<file path="config.mk">
export PLATFORM = ihp-sg13g2
export DESIGN_NAME = uart_recv_flit_flat
export DESIGN_NICKNAME = d
export VERILOG_FILES = /design/src/rtl/uart_recv_flit_if.sv /design/src/rtl/uart_recv_flit.sv /design/src/flat_wrapper.sv
export SDC_FILE = /design/constraint.sdc
export NUM_CORES = 1
export LEC_CHECK = 0
export BUFFER_PORTS_ARGS = -buffer_cell sg13g2_buf_2
export CORE_MARGIN = 20
export CORE_UTILIZATION = 30
export CTS_BUF_LIST = sg13g2_buf_4
export DETAILED_ROUTE_END_ITERATION = 6
export PLACE_DENSITY_LB_ADDON = 0.1
export SETUP_SLACK_MARGIN = 0.15
export SYNTH_ARGS = -nofsm -noshare
export SYNTH_HDL_FRONTEND = slang
export SYNTH_SLANG_ARGS = --single-unit
</file>
<file path="constraint.sdc">
create_clock -name sys_clk -period 2.7 [get_ports sys_clk]
set_clock_uncertainty 0.15 [all_clocks]
set_input_delay 0.27 -clock sys_clk [delete_from_list [all_inputs] [get_ports sys_clk]]
set_output_delay 0.27 -clock sys_clk [all_outputs]
set_load 0.03 [all_outputs]
</file>
<file path="src/rtl/uart_recv_flit_if.sv">
// Flit hand-off channel between the UART flit receiver and the router inject port.
// The receiver drives valid/data and the consumer drives ready.
interface uart_recv_flit_if #(
    parameter int WIDTH = 66
);
    logic             valid;
    logic             ready;
    logic [WIDTH-1:0] data;

    modport master (output valid, output data, input ready);
    modport slave  (input valid, input data, output ready);
endinterface

</file>
<file path="src/rtl/uart_recv_flit.sv">
// UART 8N1 receiver that reassembles 9-byte frames into 66-bit NoC flits and
// offers each flit through a single holding register on a valid/ready channel.
module uart_recv_flit #(
    parameter int WIDTH        = 66,
    parameter int CLK_FREQ     = 50000000,
    parameter int UART_BPS     = 9600,
    parameter int TIMEOUT_BITS = 20
) (
    input  logic              sys_clk,
    input  logic              sys_rst_n,
    input  logic              uart_rxd,
    uart_recv_flit_if.master  flit_if,
    output logic [3:0]        byte_cnt,
    output logic              frame_err,
    output logic              rx_timeout,
    output logic              overrun
);
    localparam int BPS_CNT  = CLK_FREQ / UART_BPS;
    localparam int TO_LIMIT = TIMEOUT_BITS * BPS_CNT;
    localparam int TO_W     = $clog2(TO_LIMIT + 1);

    localparam logic [15:0]     HALF_M1 = 16'(BPS_CNT / 2 - 1);
    localparam logic [15:0]     BIT_M1  = 16'(BPS_CNT - 1);
    localparam logic [TO_W-1:0] TO_M1   = TO_W'(TO_LIMIT - 1);

    typedef enum logic [1:0] {IDLE, START, DATA, STOP} state_t;

    state_t            state_reg, state_next;
    logic [15:0]       clk_cnt_reg, clk_cnt_next;
    logic [2:0]        bit_idx_reg, bit_idx_next;
    logic [7:0]        rx_byte_reg, rx_byte_next;
    logic              rx_meta_reg, rxs_reg, rxs_d_reg;
    logic [TO_W-1:0]   idle_cnt_reg;
    logic [63:0]       asm_reg, asm_next;
    logic [WIDTH-1:0]  flit_data_reg;
    logic              flit_valid_reg;
    logic              start_edge, byte_ok, byte_bad, complete, timeout_hit;

    assign start_edge  = rxs_d_reg & ~rxs_reg;
    assign complete    = byte_ok && (byte_cnt == 4'd8);
    assign timeout_hit = (state_reg == IDLE) && (byte_cnt != 4'd0) && !start_edge
                         && (idle_cnt_reg == TO_M1);

    assign flit_if.valid = flit_valid_reg;
    assign flit_if.data  = flit_data_reg;

    always_ff @(posedge sys_clk or negedge sys_rst_n) begin
        if (!sys_rst_n) begin
            state_reg   <= IDLE;
            clk_cnt_reg <= '0;
            bit_idx_reg <= '0;
            rx_byte_reg <= '0;
        end else begin
            state_reg   <= state_next;
            clk_cnt_reg <= clk_cnt_next;
            bit_idx_reg <= bit_idx_next;
            rx_byte_reg <= rx_byte_next;
        end
    end

    always_comb begin
        state_next   = state_reg;
        clk_cnt_next = clk_cnt_reg + 16'd1;
        bit_idx_next = bit_idx_reg;
        rx_byte_next = rx_byte_reg;
        byte_ok      = 1'b0;
        byte_bad     = 1'b0;
        case (state_reg)
            IDLE: begin
                clk_cnt_next = '0;
                if (start_edge)
                    state_next = START;
            end
            START: begin
                // Half a bit in: a line already back high was only a glitch.
                if (clk_cnt_reg == HALF_M1) begin
                    clk_cnt_next = '0;
                    bit_idx_next = '0;
                    state_next   = rxs_reg ? IDLE : DATA;
                end
            end
            DATA: begin
                if (clk_cnt_reg == BIT_M1) begin
                    clk_cnt_next = '0;
                    rx_byte_next = {rxs_reg, rx_byte_reg[7:1]};
                    bit_idx_next = bit_idx_reg + 3'd1;
                    if (bit_idx_reg == 3'd7)
                        state_next = STOP;
                end
            end
            STOP: begin
                if (clk_cnt_reg == BIT_M1) begin
                    clk_cnt_next = '0;
                    byte_ok      = rxs_reg;
                    byte_bad     = !rxs_reg;
                    state_next   = IDLE;
                end
            end
            default: state_next = IDLE;
        endcase
    end

    // One byte lane per low flit byte; lane k captures when byte k is accepted.
    for (genvar gi = 0; gi < 8; gi++) begin : g_lane
        assign asm_next[8*gi +: 8] = (byte_ok && byte_cnt == 4'(gi)) ? rx_byte_reg
                                                                    : asm_reg[8*gi +: 8];
    end

    always_ff @(posedge sys_clk or negedge sys_rst_n) begin
        if (!sys_rst_n) begin
            rx_meta_reg    <= 1'b1;
            rxs_reg        <= 1'b1;
            rxs_d_reg      <= 1'b1;
            idle_cnt_reg   <= '0;
            asm_reg        <= '0;
            byte_cnt       <= '0;
            frame_err      <= 1'b0;
            rx_timeout     <= 1'b0;
            overrun        <= 1'b0;
            flit_valid_reg <= 1'b0;
            flit_data_reg  <= '0;
        end else begin
            rx_meta_reg <= uart_rxd;
            rxs_reg     <= rx_meta_reg;
            rxs_d_reg   <= rxs_reg;
            asm_reg     <= asm_next;
            frame_err   <= byte_bad;
            rx_timeout  <= timeout_hit;
            overrun     <= complete && flit_valid_reg && !flit_if.ready;

            if (state_reg != IDLE || byte_cnt == 4'd0 || start_edge || timeout_hit)
                idle_cnt_reg <= '0;
            else
                idle_cnt_reg <= idle_cnt_reg + TO_W'(1);

            if (byte_bad || timeout_hit)
                byte_cnt <= '0;
            else if (byte_ok)
                byte_cnt <= (byte_cnt == 4'd8) ? 4'd0 : byte_cnt + 4'd1;

            // Holding register: a new flit only lands if the slot is free or draining.
            if (complete && (!flit_valid_reg || flit_if.ready)) begin
                flit_valid_reg <= 1'b1;
                flit_data_reg  <= {rx_byte_reg[1:0], asm_reg};
            end else if (flit_valid_reg && flit_if.ready) begin
                flit_valid_reg <= 1'b0;
            end
        end
    end
endmodule

</file>
<file path="src/flat_wrapper.sv">
// flat-port wrapper written by rule: the top's interface ports become plain ports
module uart_recv_flit_flat 
#(
    parameter int WIDTH        = 66,
    parameter int CLK_FREQ     = 50000000,
    parameter int UART_BPS     = 9600,
    parameter int TIMEOUT_BITS = 20
)
  (sys_clk, sys_rst_n, uart_rxd, byte_cnt, frame_err, rx_timeout, overrun, flit_if_valid, flit_if_data, flit_if_ready);
  uart_recv_flit_if #(.WIDTH(WIDTH)) flit_if_i ();
  input  logic sys_clk;
  input  logic sys_rst_n;
  input  logic uart_rxd;
  output logic [3:0] byte_cnt;
  output logic frame_err;
  output logic rx_timeout;
  output logic overrun;
  output wire logic [$bits(flit_if_i.valid)-1:0] flit_if_valid;
  output wire logic [$bits(flit_if_i.data)-1:0] flit_if_data;
  input wire logic [$bits(flit_if_i.ready)-1:0] flit_if_ready;
  assign flit_if_valid = flit_if_i.valid;
  assign flit_if_data = flit_if_i.data;
  assign flit_if_i.ready = flit_if_ready;
  uart_recv_flit #(.WIDTH(WIDTH), .CLK_FREQ(CLK_FREQ), .UART_BPS(UART_BPS), .TIMEOUT_BITS(TIMEOUT_BITS)) u_core (.sys_clk(sys_clk), .sys_rst_n(sys_rst_n), .uart_rxd(uart_rxd), .flit_if(flit_if_i), .byte_cnt(byte_cnt), .frame_err(frame_err), .rx_timeout(rx_timeout), .overrun(overrun));
endmodule
</file>
<file path="ihp-sg13g2_excerpts/config.mk">
# From ihp-sg13g2/config.mk (excerpt)
# A value set with ?= is a default, which the design's own settings replace.
export DONT_USE_CELLS += \
sg13g2_lgcp_1 \
sg13g2_sighold \
sg13g2_slgcp_1 \
sg13g2_dfrbp_2
export CORE_MARGIN ?= 17.5
export PLACE_DENSITY ?= 0.65
export MIN_ROUTING_LAYER    ?= Metal2
export MAX_ROUTING_LAYER    ?= Metal5
</file>
<file path="ihp-sg13g2_excerpts/tech.lef">
# From ihp-sg13g2/lef/sg13g2_tech.lef (excerpt)
LAYER Metal1
  TYPE ROUTING ;
  DIRECTION HORIZONTAL ;
  PITCH 0.42 ;
  WIDTH 0.16 ;
END Metal1
LAYER Metal2
  TYPE ROUTING ;
  DIRECTION VERTICAL ;
  PITCH 0.48 ;
  WIDTH 0.20 ;
END Metal2
LAYER Metal3
  TYPE ROUTING ;
  DIRECTION HORIZONTAL ;
  PITCH 0.42 ;
  WIDTH 0.20 ;
END Metal3
LAYER Metal4
  TYPE ROUTING ;
  DIRECTION VERTICAL ;
  PITCH 0.48 ;
  WIDTH 0.20 ;
END Metal4
LAYER Metal5
  TYPE ROUTING ;
  DIRECTION HORIZONTAL ;
  PITCH 0.42 ;
  WIDTH 0.20 ;
END Metal5
# From ihp-sg13g2/lef/sg13g2_stdcell.lef (excerpt)
SITE CoreSite
  CLASS CORE ;
  SIZE 0.48 BY 3.78 ;
END CoreSite
</file>
<file path="ihp-sg13g2_excerpts/setRC.tcl">
# From ihp-sg13g2/setRC.tcl (excerpt)
# kohm/um and pF/um, for estimates until the routed wires are extracted.
set_layer_rc -layer Metal2 -resistance 2.53519E-03 -capacitance 1.69121E-04
set_layer_rc -layer Metal3 -resistance 1.54329E-03 -capacitance 1.82832E-04
set_layer_rc -layer Metal4 -resistance 6.31424E-04 -capacitance 1.66454E-04
set_layer_rc -layer Metal5 -resistance 6.84051E-04 -capacitance 8.57431E-05
set_wire_rc -signal -resistance 2.07259E-03 -capacitance 1.73072E-04
set_wire_rc -clock -resistance 2.48603E-03 -capacitance 1.44812E-04
</file>
<file path="ihp-sg13g2_excerpts/cells.lib">
/* An excerpt, not the whole library; the values are those that the flow read. It holds, for a
   selection of cell families, the type with the most instances after synthesis of run 1. Some cells
   of the worst setup path after synthesis of run 1 are included. Some of that path's arcs have
   their delay table, in full. Everything else is left out. */
/* ihp-sg13g2/lib/sg13g2_stdcell_typ_1p20V_25C.lib */
library (sg13g2_stdcell_typ_1p20V_25C) {
  delay_model : table_lookup;
  capacitive_load_unit (1,pf);
  leakage_power_unit : "1pW";
  time_unit : "1ns";
  voltage_unit : "1V";
  nom_temperature : 25;
  nom_voltage : 1.2;
  operating_conditions (sg13g2_stdcell_typ_1p20V_25C) {
    process : 1;
    temperature : 25;
    voltage : 1.2;
  }
  lu_table_template (TIMING_DELAY_7x7ds1) {
    variable_1 : input_net_transition;
    variable_2 : total_output_net_capacitance;
  }
  cell (sg13g2_and3_1) {
    area : 12.7008;
    pin (X) {
      direction : "output";
      function : "(A*B*C)";
      timing () {
        related_pin : "C";
        timing_sense : positive_unate;
        timing_type : combinational;
        cell_rise (TIMING_DELAY_7x7ds1) {
          index_1 ("0.0186, 0.0966, 0.174, 0.3294, 0.6408, 1.263, 2.5074");
          index_2 ("0.001, 0.0234, 0.039, 0.0648, 0.108, 0.18, 0.3");
          values ( \
            "0.102966, 0.178324, 0.22243, 0.294124, 0.413739, 0.612853, 0.944214", \
            "0.132, 0.208011, 0.252019, 0.323793, 0.443281, 0.642261, 0.973695", \
            "0.152779, 0.230248, 0.274508, 0.346346, 0.466001, 0.665074, 0.997022", \
            "0.18448, 0.264937, 0.309197, 0.381143, 0.500783, 0.699853, 1.03113", \
            "0.230182, 0.31692, 0.361601, 0.433694, 0.553215, 0.752401, 1.08406", \
            "0.288852, 0.39, 0.4359, 0.508476, 0.62829, 0.827051, 1.15799", \
            "0.366046, 0.489932, 0.541633, 0.617824, 0.73948, 0.938305, 1.27002" \
          );
        }
      }
    }
    pin (A) {
      direction : "input";
      capacitance : 0.00253572;
    }
    pin (B) {
      direction : "input";
      capacitance : 0.00251441;
    }
    pin (C) {
      direction : "input";
      capacitance : 0.00252248;
    }
  }
  cell (sg13g2_buf_2) {
    area : 9.072;
    pin (X) {
      direction : "output";
      function : "A";
      timing () {
        related_pin : "A";
        timing_sense : positive_unate;
        timing_type : combinational;
        cell_rise (TIMING_DELAY_7x7ds1) {
          index_1 ("0.0186, 0.0966, 0.174, 0.3294, 0.6408, 1.263, 2.5074");
          index_2 ("0.001, 0.0468, 0.078, 0.1296, 0.216, 0.36, 0.6");
          values ( \
            "0.0560683, 0.126202, 0.169967, 0.241918, 0.362315, 0.562233, 0.895548", \
            "0.0935084, 0.164723, 0.20844, 0.280341, 0.400506, 0.601202, 0.934418", \
            "0.117733, 0.190429, 0.234213, 0.306203, 0.42641, 0.626761, 0.960431", \
            "0.152792, 0.229717, 0.272788, 0.344359, 0.46425, 0.664215, 0.997503", \
            "0.200937, 0.287749, 0.330368, 0.401223, 0.520785, 0.719891, 1.05289", \
            "0.26609, 0.368462, 0.411913, 0.48229, 0.601108, 0.800279, 1.13212", \
            "0.354724, 0.48041, 0.528316, 0.600564, 0.719995, 0.917843, 1.24889" \
          );
        }
      }
    }
    pin (A) {
      direction : "input";
      capacitance : 0.00261926;
    }
  }
  cell (sg13g2_dfrbpq_1) {
    area : 48.9888;
    cell_leakage_power : 510.516;
    pin (Q) {
      direction : "output";
      function : "IQ";
    }
    pin (CLK) {
      direction : "input";
      capacitance : 0.00276968;
    }
    pin (D) {
      direction : "input";
      capacitance : 0.00141962;
    }
    pin (RESET_B) {
      direction : "input";
      capacitance : 0.00508666;
    }
    ff (IQ,IQN) {
      clear : "RESET_B'";
      clocked_on : "CLK";
      next_state : "D";
    }
  }
  cell (sg13g2_mux2_1) {
    area : 18.144;
    cell_leakage_power : 246.339;
    pin (X) {
      direction : "output";
      function : "(!S*A0)+(S*A1)";
    }
    pin (A0) {
      direction : "input";
      capacitance : 0.00278055;
    }
    pin (A1) {
      direction : "input";
      capacitance : 0.00288461;
    }
    pin (S) {
      direction : "input";
      capacitance : 0.00505031;
    }
  }
  cell (sg13g2_nand2_1) {
    area : 7.2576;
    cell_leakage_power : 81.2456;
    pin (Y) {
      direction : "output";
      function : "!(A*B)";
    }
    pin (A) {
      direction : "input";
      capacitance : 0.00288593;
    }
    pin (B) {
      direction : "input";
      capacitance : 0.00297812;
    }
  }
  cell (sg13g2_nor2_1) {
    area : 7.2576;
    cell_leakage_power : 82.9235;
    pin (Y) {
      direction : "output";
      function : "!(A+B)";
    }
    pin (A) {
      direction : "input";
      capacitance : 0.00304068;
    }
    pin (B) {
      direction : "input";
      capacitance : 0.00291906;
    }
  }
  cell (sg13g2_xor2_1) {
    area : 14.5152;
    cell_leakage_power : 184.817;
    pin (X) {
      direction : "output";
      function : "(A^B)";
    }
    pin (A) {
      direction : "input";
      capacitance : 0.00574527;
    }
    pin (B) {
      direction : "input";
      capacitance : 0.00513561;
    }
  }
}
</file>
After elaboration in Yosys (flattened, before gate mapping) --
Cells that the tools add are included.
Storage, ports and cells: register bits after elaboration 187, input bits 4, output and inout port bits 74, word-level logic and storage cells 107
Operators by class: add/sub/neg operators 4, equal/unequal tests 20, mux-type cells 23, bitwise operators 2, reduce and logical (&&, ||, !) cells 36
Operators with widths (number):
- $pmux W16 S3 | 1
- $mux W16 | 2
- $add A17 B1 Y17 const B | 1
- $eq A17 B17 Y1 const B | 1
- $mux W17 | 1
- $add A16 B1 Y16 const B | 1
- $eq A16 B12 Y1 const B | 1
- $eq A16 B13 Y1 const B | 1
- $eq A4 B3 Y1 const B | 4
- $logic_and A1 B1 Y1 | 16
- $mux W2 | 6
- $mux W4 | 3
- $ne A2 B1 Y1 const B | 5
- $eq A4 B2 Y1 const B | 2
- $pmux W2 S4 | 1
- $reduce_bool A2 Y1 | 4
- $mux W1 | 6
- $mux W3 | 2
- $pmux W3 S2 | 1
- $logic_or A1 B1 Y1 | 5
- $reduce_and A5 Y1 | 1
- $add A4 B1 Y4 const B | 1
- $eq A2 B2 Y1 const B | 2
- $eq A4 B1 Y1 const B | 1
- 13 further kinds | 16

Depth between registers and ports, before layout --
Gate-level depths: netlist of run 1.
depth in word-level cells 7, mapped depth 11, mapped depth without buffers 5

Worst setup path before layout of run 1 --
No wires, ideal clock.
kind reg-to-reg, start point register u_core.clk_cnt_reg[0], end point register u_core.asm_reg[40], setup time 0.122 ns, arrival 1.341 ns, data required time 2.428 ns, slack 1.087 ns, stages on the path, launching flop included 11, buffers on the path 5, period minus slack after synthesis 1.613 ns, cell sequence dfrbpq_1 -> buf_8 -> and3_1 -> buf_2 -> and3_1 -> buf_2 -> and4_1 -> buf_2 -> and3_1 -> buf_2 -> mux2_1
Between the ends: word-level cells in the longest chain between the ends 4
RTL lines:
- start, declared | RTL line uart_recv_flit.sv:29 | logic [15:0] clk_cnt_reg, clk_cnt_next;
- start signal, assigned | RTL line uart_recv_flit.sv:55 | clk_cnt_reg <= clk_cnt_next;
- $eq A16 B13 Y1 | RTL line uart_recv_flit.sv:92 | if (clk_cnt_reg == BIT_M1) begin
- $mux W1 | RTL line uart_recv_flit.sv:92
- $mux W1 | RTL line uart_recv_flit.sv:68 | case (state_reg)
- $logic_and A1 B1 Y1 | RTL line uart_recv_flit.sv:105 | assign asm_next[8*gi +: 8] = (byte_ok && byte_cnt == 4'(gi)) ? rx_byte_reg
- end signal, assigned | RTL line uart_recv_flit.sv:126 | asm_reg <= asm_next;
- end, declared | RTL line uart_recv_flit.sv:34 | logic [63:0] asm_reg, asm_next;
Every way passes these cells. A chain may end at the register's enable or synchronous reset.

Worst setup path in the final report of run 1 --
start point register u_core.clk_cnt_reg[13], end point register u_core.flit_data_reg[12], in the netlist u_core.flit_if.data[12]
Between the ends: word-level cells in the longest chain between the ends 5
RTL lines:
- $eq A16 B13 Y1 | RTL line uart_recv_flit.sv:92
- $mux W1 | RTL line uart_recv_flit.sv:92
- $mux W1 | RTL line uart_recv_flit.sv:68
- $logic_and A1 B1 Y1 | RTL line uart_recv_flit.sv:40 | assign complete = byte_ok && (byte_cnt == 4'd8);
- $logic_and A1 B1 Y1 | RTL line uart_recv_flit.sv:142 | if (complete && (!flit_valid_reg || flit_if.ready)) begin
- end signal, assigned | RTL line uart_recv_flit.sv:144 | flit_data_reg <= {rx_byte_reg[1:0], asm_reg};
- end, declared | RTL line uart_recv_flit.sv:35 | logic [WIDTH-1:0] flit_data_reg;
Every way passes these cells.

The excerpt's cells in the synthesized netlist of run 1 --
Cells by type:
- dfrbpq_1 | number 187, area of all instances 9160.9 um^2
- mux2_1 | number 138, area of all instances 2503.9 um^2
- nor2_1 | number 46, area of all instances 333.8 um^2
- nand2_1 | number 20, area of all instances 145.2 um^2
- xor2_1 | number 18, area of all instances 261.3 um^2
- buf_2 | number 15, area of all instances 136.1 um^2
- and3_1 | number 5, area of all instances 63.5 um^2
- other types (20) | number 136, area of all instances 1442.4 um^2
- all cells | number 565, area of all instances 14047.1 um^2

Worst setup path after synthesis of run 1, arc by arc --
No wires, ideal clock.
Start of the path: kind reg-to-reg, launch clock arrival 0.0000 ns
Arcs:
- dfrbpq_1 | arc CLK -> Q, edges rise -> rise, input slew 0.0000 ns, load 0.0087 pF, arc delay 0.1698 ns, output arrival 0.1698 ns
- buf_8 | arc A -> X, edges rise -> rise, input slew 0.0467 ns, load 0.0200 pF, arc delay 0.0770 ns, output arrival 0.2468 ns
- and3_1 | arc B -> X, edges rise -> rise, input slew 0.0248 ns, load 0.0027 pF, arc delay 0.1072 ns, output arrival 0.3539 ns
- buf_2 | arc A -> X, edges rise -> rise, input slew 0.0321 ns, load 0.0139 pF, arc delay 0.0823 ns, output arrival 0.4362 ns
- and3_1 | arc C -> X, edges rise -> rise, input slew 0.0405 ns, load 0.0027 pF, arc delay 0.1167 ns, output arrival 0.5530 ns
- buf_2 | arc A -> X, edges rise -> rise, input slew 0.0318 ns, load 0.0176 pF, arc delay 0.0879 ns, output arrival 0.6409 ns
- and4_1 | arc C -> X, edges rise -> rise, input slew 0.0477 ns, load 0.0052 pF, arc delay 0.1619 ns, output arrival 0.8028 ns
- buf_2 | arc A -> X, edges rise -> rise, input slew 0.0504 ns, load 0.0304 pF, arc delay 0.1166 ns, output arrival 0.9194 ns
- and3_1 | arc B -> X, edges rise -> rise, input slew 0.0728 ns, load 0.0027 pF, arc delay 0.1260 ns, output arrival 1.0455 ns
- buf_2 | arc A -> X, edges rise -> rise, input slew 0.0333 ns, load 0.0408 pF, arc delay 0.1242 ns, output arrival 1.1697 ns
- mux2_1 | arc S -> X, edges rise -> fall, input slew 0.0925 ns, load 0.0014 pF, arc delay 0.1715 ns, output arrival 1.3412 ns
End of the path: arrival 1.3412 ns, data required time 2.4278 ns, slack 1.0866 ns

==> results.ini, run 1 <==
[global_route]
grt_usage_pct=5.01
grt_start_max_net_pins=17
grt_overflow=0
grt_pass1_vias=5031
grt_pass1_wl_um=37200
antenna_found_initial=0

[yosys]
synth_comb_area_leader=multiplexers
synth_nets=569
ys.warnings.count=1
syn_area_sq_um=14000
synth.top_cell.area_share_pct=65.2
yosys.area_share.simple_pct=9.04
synth_top_cell_by_area=dfrbpq_1
synth.most_common_cell=dfrbpq_1
synth_area_leaders=dfrbpq_1 65%, mux2_1 18%, nor2_1 2.4%
synth_seq_area_share_pct=65.2
synth_mux_area_share_pct=17.8
synth_cell_types=27
yosys.area_share.xor_xnor_pct=3.20
synth_compound_area_share_pct=1.20
synth-main-ff-cell=dfrbpq_1
syn-instance-count=565
synthTopCellsByCount=187 x dfrbpq_1, 138 x mux2_1, 46 x nor2_1
synth.avg_cell_area_sq_um=24.9
synth_seq_cells=187

[critical_path]
crit_arrival_ns=2.17
r2r_cells=7
start_kind=flop
worstPathRequired_ns=2.82
end_kind=flop
r2r_slack_ns=0.65
worstSetupPathType=flop to flop
rr_endpoint=u_core.flit_if.data[12]
endpoint=u_core.flit_if.data[12]
r2r_start=u_core.clk_cnt_reg[13]
crit_path_start=u_core.clk_cnt_reg[13]
worst-path-max-fanout=8

[clock_network]
htreeDepth=5
cts-root-buf=buf_4
clkLatencyLatePin_ns=0.40
cts_buffers=49
cts_sinks=187
postCtsSetupBuffers=0
clock_path_buffers=3
cts_tree=built
clk_pin_slew_worst_paths_ns=0.05

[drt]
first_pass_iters=4
drt-wirelength-per-cell_um=34.0
vias=4489
drtIter0Drc=164
ant_nets=0
routed_via_density=6.23
postRouteWirelength_um=24500
drc=0

[sta]
setup-violations-final=0
drv_fanout=1
rsz0062_at_grt=false
final_max_slew_viol_count=0
layout_min_cycle_time_ns=2.05
tns_ns=0
max_slew_margin_pct=80.6
worst_pin_slew_ns=0.486
finalHoldViolCount=0
fmax_mhz=487
finalCritPeriodShare_pct=76.0

[finish]
syn2layout_area_growth_pct=11.3
diodes=0
layout.nets=722
fillers=2850
design_area_sq_um=15600
layout-drive-gt1-share_pct=18.7
largest_register_ffs=66

[placement]
hpwlAfterDp_um=18200
io_buffer_count=77
routabilityCongestion=0.470
placed_cell_area_sq_um=14800

[floorplan]
dieArea_sq_um=65700
tap_cells=0
die_h_um=256
fp.dieW_um=256
rows=56
core_sq_um=45700
start_util_pct=30.7
ios=78

[status]
violations=fanout limit
status=finished, violations left

[flow_run]
cap_violations=0

[min_path]
min_path_type=flop to flop

[power]
cellPowerDensity_nw_per_um2=338
ir_worst_vdd_uv=3600
leakagePower_nw=1960

==> power by group <==
part	total (mW)	internal (mW)	switching, mW
Clock	1.33	0.670	0.658
Combinational	0.117	0.0477	0.0688
Sequential	3.84	3.80	0.0425
Total	5.29	4.52	0.769
==> timing repair <==
action / 4_1_cts / 5_1_grt
hold endpoints to repair: 4 / 0
gates resized for setup: 0 / 0
hold buffers: 3 / 0
==> routing by layer <==
layer	track usage, %	wire length (um)	vias to the layer above
Metal4	0	68	0
Metal3	8.74	11700	14
Metal1	-	-	2410
Metal2	11.6	12700	2065
Metal5	0	0	-
==> how the worst min path moves through the flow <==
stage / startpoint / to / depth (start not counted)
floorplan: u_core.rx_meta_reg / u_core.rxs_reg / 0
global placement: u_core.rx_meta_reg / u_core.rxs_reg / 0
detailed placement: u_core.rx_meta_reg / u_core.rxs_reg / 0
CTS: u_core.rx_meta_reg / u_core.rxs_reg / 0
global route: u_core.rx_meta_reg / u_core.rxs_reg / 0
finish: u_core.rx_meta_reg / u_core.rxs_reg / 0
==> worst max-delay path, cell delays in order (launching register included) <==
cell and delay (ns):
dfrbpq_1 0.21, nor4_1 0.15, nor2b_1 0.26, nand3_1 0.27
nor3_2 0.35, buf_8 0.19, buf_1 0.17, mux2_1 0.20
==> stage by stage <==
step	setup slack, ns	hold WS [ns]	instances	power [mW]	util [%]
floorplan	1.09	0.0336	565	3.95	-
global placement	0.689	0.0350	664	4.01	32.5
detailed placement	0.656	0.0350	664	4.01	32.5
CTS	0.638	0.0474	721	5.32	34.2
global route	0.478	0.0500	721	5.45	34.2
finish	0.648	0.0466	721	5.29	34.2
==> final cells by class <==
type                       count  area [sq um]  share of cell area, %
clock inverter                 5          27.2                  0.174
multi-input combinational    328          4390                   28.1
timing repair buffer         143          1290                   8.27
inverter                       9          49.0                  0.313
sequential                   187          9160                   58.6
clock buffer                  49           711                   4.55
==> cells in the final DEF, fill, tap and decap left out <==
master and instances:
dfrbpq_1 187, mux2_1 138, buf_2 77, buf_1 57, buf_4 50, nor2_1 46
nand2_1 20, nand3_1 19, xor2_1 18, nand4_1 16, inv_1 14, xnor2_1 13
a21oi_1 9, o21ai_1 8, nand2b_1 7, nor3_1 6, nor2b_1 5, and3_1 5
buf_8 5, nor4_1 4, and2_1 4, and4_1 3, dlygate4sd3_1 3, nor4_2 2
or3_1 2, or2_1 1, nor3_2 1, a221oi_1 1
==> cells by family (layout without fill, tap and decap cells) <==
family,after synthesis,in the layout
simple gates,141,141
flops,187,187
mux,138,138
compound gates,18,18
buf+inv,50,206
xor+xnor,31,31
No activity file was read; power rests on OpenSTA's default activity.
==> inputs of run 2 (changes only) <==
- ABC_AREA: default -> 1
- clock period: 2.7 -> 1.9 ns (I/O delays scaled with it)
==> results.ini, run 2 <==
[status]
status=finished, violations left  ; unchanged
violations=fanout limit  ; unchanged

[placement]
hpwlAfterDp_um=19500  ; was 18200 um
io_buffer_count=77  ; unchanged
place_inst=808  ; was 664
routabilityCongestion=0.488  ; was 0.470

[yosys]
synth_top_cell_by_area=dfrbpq_1  ; unchanged
synth_seq_area_share_pct=66.5  ; was 65.2%
synthTopCellsByCount=187 x dfrbpq_1, 95 x nand2_1, 84 x o21ai_1  ; was 187 x dfrbpq_1, 138 x mux2_1, 46 x nor2_1
synth.avg_cell_area_sq_um=20.6  ; was 24.9 sq um
ys.warnings.count=1  ; unchanged
synth.top_cell.area_share_pct=66.5  ; was 65.2%
synth-main-ff-cell=dfrbpq_1  ; unchanged
syn-instance-count=669  ; was 565
synth_cell_types=26  ; was 27
synth_nets=673  ; was 569
synth.most_common_cell=dfrbpq_1  ; unchanged
synth_seq_cells=187  ; unchanged
syn_area_sq_um=13800  ; was 14000 sq um
synth_area_leaders=dfrbpq_1 66%, mux2_1 8.4%, o21ai_1 5.5%  ; was dfrbpq_1 65%, mux2_1 18%, nor2_1 2.4%

[drt]
drc=0  ; unchanged
routed_via_density=5.94  ; was 6.23
wl_metal3_um=12400  ; was 11700 um
first_pass_iters=4  ; unchanged
ant_nets=0  ; unchanged
dr_wl_metal4_um=369  ; was 68 um
drt-wirelength-per-cell_um=28.9  ; was 34.0 um
vias=5330  ; was 4489
drtIter0Drc=183  ; was 164
metal2Wirelength_um=13100  ; was 12700 um
postRouteWirelength_um=25900  ; was 24500 um

[sta]
worst_pin_slew_ns=0.324  ; was 0.486 ns
finalHoldViolCount=0  ; unchanged
layout_min_cycle_time_ns=1.68  ; was 2.05 ns
rsz0062_at_grt=true  ; was false
tns_ns=0  ; unchanged
finalCritPeriodShare_pct=88.4  ; was 76.0%
drv_fanout=1  ; unchanged
fmax_mhz=595  ; was 487 MHz
setup-violations-final=0  ; unchanged
final_max_slew_viol_count=0  ; unchanged
max_slew_margin_pct=87.1  ; was 80.6%

[floorplan]
dieArea_sq_um=64700  ; was 65700 sq um
start_util_pct=31.0  ; was 30.7%
core_sq_um=44500  ; was 45700 sq um
die_h_um=254  ; was 256 um
rows=55  ; was 56
fp.dieW_um=254  ; was 256 um
tap_cells=0  ; unchanged
ios=78  ; unchanged

[critical_path]
end_kind=flop  ; unchanged
cp_cell_sequence=nor2_2 > nand3_1 > nor3_2 > nand2_2 > nor3_2 > nand4_1 > buf_4 > buf_8 > buf_8 > buf_2 > mux2_1  ; was nor4_1 > nor2b_1 > nand3_1 > nor3_2 > buf_8 > buf_1 > mux2_1
worst-path-max-fanout=8  ; unchanged
cp_slowest_cell=dfrbpq_1  ; was nor3_2
max_stage_delay_ns=0.22  ; was 0.35 ns
worstSetupPathType=flop to flop  ; unchanged
r2r_slack_ns=0.22  ; was 0.65 ns
worstPathRequired_ns=2.02  ; was 2.82 ns
start_kind=flop  ; unchanged
crit_arrival_ns=1.80  ; was 2.17 ns

[finish]
final_cell_mix=182 x dfrbpq_1, 94 x buf_2, 91 x nand2_1, 84 x o21ai_1, 83 x buf_1  ; was 187 x dfrbpq_1, 138 x mux2_1, 77 x buf_2, 57 x buf_1, 50 x buf_4
stdcell_count=897  ; was 721
syn2layout_area_growth_pct=17.6  ; was 11.3%
mostFrequentLayoutCell=dfrbpq_1  ; unchanged
diodes=0  ; unchanged
layout-drive-gt1-share_pct=23.0  ; was 18.7%
largest_register_ffs=66  ; unchanged
layout.nets=898  ; was 722

[clock_network]
cts_sinks=187  ; unchanged
cts_buffers=49  ; unchanged
cts-root-buf=buf_4  ; unchanged
clock_path_buffers=3  ; unchanged
clkLatencyLatePin_ns=0.39  ; was 0.40 ns
htreeDepth=5  ; unchanged
clk_pin_slew_worst_paths_ns=0.04  ; was 0.05 ns
cts_tree=built  ; unchanged

[global_route]
grt_overflow=0  ; unchanged
grt_start_max_net_pins=17  ; unchanged
grt_usage_pct=5.28  ; was 5.01%
grt_pass1_vias=5565  ; was 5031
antenna_found_initial=0  ; unchanged
grt_pass1_wl_um=39400  ; was 37200 um

[min_path]
min_path_type=primary input to flop  ; was flop to flop

[flow_run]
cap_violations=0  ; unchanged

[power]
ir_worst_vdd_uv=8290  ; was 3600 uV
cellPowerDensity_nw_per_um2=466  ; was 338 nW/um^2
leakagePower_nw=1850  ; was 1960 nW

-- run 2: area by class of cell --
| cell class | count | area [sq um] |
|---|---|---|
| Fill cell | 2799 | 28300 |
| Sequential cell | 187 | 9170 |
| Multi-Input combinational cell | 400 | 4120 |
| Timing Repair Buffer | 193 | 1810 |
| Clock buffer | 49 | 711 |
| Inverter | 63 | 361 |
| Clock inverter | 5 | 27.2 |
-- run 2: critical path: cells and delay by family, from the launching register on --
kind                   cells  cell delay, ns
buffers and inverters      4            0.40
multiplexers               1            0.14
flip-flops                 1            0.22
AND/OR/NAND/NOR            6            0.66
-- run 2: final timing paths --
path	startpoint	depth (start not counted)	end
worst max register to register	u_core.clk_cnt_reg[14]	11	u_core.flit_if.data[31]
worst min register to register	u_core.rx_meta_reg	0	u_core.rxs_reg
worst min-delay path	flit_if_ready	4	u_core.flit_if.valid
min in group asynchronous	sys_rst_n	3	u_core.idle_cnt_reg[13]
max in group asynchronous	sys_rst_n	5	u_core.flit_if.data[26]
worst max-delay path	u_core.clk_cnt_reg[14]	11	u_core.flit_if.data[31]
-- run 2: cell families (layout without fill, tap and decap cells) --
group	Yosys count	in the layout	share of synthesized area, %
and+or+nand+nor	243	243	15.0
muxes	64	64	8.43
AOI/OAI and AO/OA	92	92	6.07
xor gates and xnor gates	1	1	0.105
DFF	187	187	66.5
buffers and inverters	82	310	3.90
-- run 2: power by group --
part           switching [mW]  internal [mW]
combinational           0.190         0.0832
clock                   0.931          0.952
sequential             0.0224           5.38
total                    1.14           6.41
-- run 2: repair_timing --
action / in CTS / in global routing
endpoints found under the hold margin: 3 / 0
pin swaps: 4 / 10
resized for setup: 5 / 40
hold buffers: 2 / 0
setup endpoints to repair: 94 / 133
setup buffers: 9 / 24
-- run 2: per-layer routing --
| metal | track usage [%] | vias up | share of wire (%) |
|---|---|---|---|
| Metal2 | 12.1 | 2437 | 51 |
| Metal3 | 9.30 | 50 | 48 |
| Metal5 | 0 | - | 0 |
| Metal1 | - | 2843 | - |
| Metal4 | 0 | 0 | 1.4 |
-- run 2: through the flow --
stage          utilization, %  instance area (sq um)  hold slack, ns  setup slack (ns)  total power, mW
5_1_grt                  36.4                  16200         0.00921            0.0495             7.79
3_5_place_dp             33.6                  15000          0.0588           0.00255             5.73
3_3_place_gp             33.6                  15000          0.0602          -0.00851             5.72
6_report                 36.4                  16200          0.0236             0.220             7.56
4_1_cts                  35.5                  15800          0.0172             0.153             7.60
2_1_floorplan               -                  13800          0.0336             0.401             5.60
==> inputs of run 3 (changes only) <==
- CELL_PAD_IN_SITES_DETAIL_PLACEMENT: default -> 0
- CELL_PAD_IN_SITES_GLOBAL_PLACEMENT: default -> 1
==> results.ini, run 3 (synthesis results as in run 2) <==
[placement]
routabilityCongestion=0.486  ; was 0.488
io_buffer_count=77  ; unchanged
hpwlAfterDp_um=19700  ; was 19500 um
pre_cts_ws_ns=0.153  ; was 0.00255 ns
place_inst=812  ; was 808

[sta]
final_max_slew_viol_count=0  ; unchanged
finalCritPeriodShare_pct=89.0  ; was 88.4%
hold_ws_ns=0.0482  ; was 0.0236 ns
layout_min_cycle_time_ns=1.69  ; was 1.68 ns
worst_pin_slew_ns=0.299  ; was 0.324 ns
fmax_mhz=591  ; was 595 MHz
max_slew_margin_pct=88.1  ; was 87.1%
fin_ws_ns=0.209  ; was 0.220 ns
tns_ns=0  ; unchanged
rsz0062_at_grt=true  ; unchanged
setup-violations-final=0  ; unchanged
finalHoldViolCount=0  ; unchanged
drv_fanout=1  ; unchanged

[clock_network]
clock_path_buffers=3  ; unchanged
clkLatencyLatePin_ns=0.39  ; about the same
cts_buffers=49  ; unchanged
cts-root-buf=buf_4  ; unchanged
htreeDepth=5  ; unchanged
cts_tree=built  ; unchanged
clk_pin_slew_worst_paths_ns=0.04  ; about the same
cts_sinks=187  ; unchanged

[power]
cellPowerDensity_nw_per_um2=467  ; was 466 nW/um^2
leakagePower_nw=1850  ; about the same
ir_worst_vdd_uv=6030  ; was 8290 uV
power.total_mw=7.56  ; about the same

[finish]
regArea_sq_um=9180  ; was 9170 sq um
final_cell_mix=179 x dfrbpq_1, 94 x nand2_1, 89 x buf_2, 84 x o21ai_1, 83 x buf_1  ; was 182 x dfrbpq_1, 94 x buf_2, 91 x nand2_1, 84 x o21ai_1, 83 x buf_1
syn2layout_area_growth_pct=17.5  ; was 17.6%
fillers=2811  ; was 2799
layout.nets=900  ; was 898
stdcell_count=899  ; was 897
multi_input_area_sq_um=4100  ; was 4120 sq um
mostFrequentLayoutCell=dfrbpq_1  ; unchanged
layout-drive-gt1-share_pct=22.5  ; was 23.0%
diodes=0  ; unchanged
largest_register_ffs=66  ; unchanged

[critical_path]
max_stage_delay_ns=0.23  ; was 0.22 ns
start_kind=flop  ; unchanged
worstPathRequired_ns=2.02  ; about the same
worstSetupPathType=flop to flop  ; unchanged
crit_arrival_ns=1.81  ; was 1.80 ns
crit_path_start=u_core.idle_cnt_reg[1]  ; was u_core.clk_cnt_reg[14]
crit_buf_inv=1  ; was 4
cp_slowest_cell=nand4_1  ; was dfrbpq_1
cp_top_family=simple AND/OR/NAND/NOR gates  ; unchanged
cp_cell_sequence=nand2_2 > nor3_2 > nand4_1 > nor3_2 > nand4_1 > buf_2 > nor3_2 > nand2_2 > nand2_2 > nor2b_2  ; was nor2_2 > nand3_1 > nor3_2 > nand2_2 > nor3_2 > nand4_1 > buf_4 > buf_8 > buf_8 > buf_2 > mux2_1
end_kind=flop  ; unchanged
worst-path-max-fanout=4  ; was 8
r2r_start=u_core.idle_cnt_reg[1]  ; was u_core.clk_cnt_reg[14]

[drt]
drc=0  ; unchanged
postRouteWirelength_um=26300  ; was 25900 um
drt-wirelength-per-cell_um=29.3  ; was 28.9 um
vias=5310  ; was 5330
ant_nets=0  ; unchanged
drtIter0Drc=166  ; was 183
first_pass_iters=4  ; unchanged
routed_via_density=5.91  ; was 5.94

[floorplan]
die_h_um=254  ; unchanged
rows=55  ; unchanged
core_sq_um=44500  ; unchanged
ios=78  ; unchanged
start_util_pct=31.0  ; unchanged
dieArea_sq_um=64700  ; unchanged
tap_cells=0  ; unchanged
fp.dieW_um=254  ; unchanged

[global_route]
antenna_found_initial=0  ; unchanged
grt_pass1_wl_um=40000  ; was 39400 um
grt_usage_pct=5.37  ; was 5.28%
grt_overflow=0  ; unchanged
grt_pass1_vias=5610  ; was 5565
grt_start_max_net_pins=17  ; unchanged

[min_path]
min_from=u_core.rx_meta_reg  ; was flit_if_ready
min_path_type=flop to flop  ; was primary input to flop

[status]
violations=fanout limit  ; unchanged
status=finished, violations left  ; unchanged

[flow_run]
cap_violations=0  ; unchanged

==> run 3: cell count changes in the layout (fill, tap and decap cells not counted), moves of 2 or more <==
cell	delta
nand2_2	-3
buf_2	-5
nor2_2	-3
buf_8	-2
dfrbpq_1	-3
buf_4	+9
nand2_1	+3
nor2_1	+3
dfrbpq_2	+3
==> run 3: metrics by stage <==
step           util (%)  area [sq um]
6_report           36.4         16200
5_1_grt            36.4         16200
4_1_cts            35.6         15900
3_5_place_dp       33.8         15000
3_3_place_gp       33.8         15000
2_1_floorplan         -         13800
==> run 3: report_power, final <==
part | switching (mW) | internal (mW) | total [mW]
sequential | 0.0246 | 5.38 | 5.40
combinational | 0.187 | 0.0778 | 0.265
clock | 0.937 | 0.952 | 1.89
total | 1.15 | 6.41 | 7.56
==> run 3: final timing paths <==
kind / to / slack (ns) / cells past startpoint
hold reg to reg: u_core.rxs_reg / 0.05 / 0
max in group asynchronous: u_core.flit_if.data[44] / 0.70 / 5
hold / removal: u_core.rxs_reg / 0.05 / 0
setup reg to reg: u_core.idle_cnt_reg[16] / 0.21 / 10
setup / recovery: u_core.idle_cnt_reg[16] / 0.21 / 10
min in group asynchronous: u_core.asm_reg[16] / 0.32 / 2
==> run 3: cell type report <==
cell class / count / share of cell area (%)
clock buffer: 49 / 4.39
clock inverter: 5 / 0.168
inverter: 63 / 2.20
multi-input combinational: 400 / 25.3
sequential: 187 / 56.7
timing repair buffer: 195 / 11.3
==> run 3: timing repair <==
action	CTS	global route
setup buffers	3	27
endpoints found under the setup margin	7	124
hold buffers	3	0
pin swaps	3	16
hold endpoints to repair	4	0
resized for setup	0	33
==> run 3: metal layers <==
layer | vias to the layer above | global-route usage, % | wire length [um]
Metal2 | 2412 | 12.8 | 14100
Metal1 | 2846 | - | -
Metal3 | 52 | 9.05 | 11900
Metal4 | 0 | 0 | 267
Metal5 | - | 0 | 0
==> run 3: worst register-to-register path: stages (launching register included) <==
cell,delay (ns)
dfrbpq_2,0.19
nand2_2,0.06
nor3_2,0.13
nand4_1,0.23
nor3_2,0.19
nand4_1,0.14
buf_2,0.11
nor3_2,0.16
nand2_2,0.09
nand2_2,0.04
nor2b_2,0.09
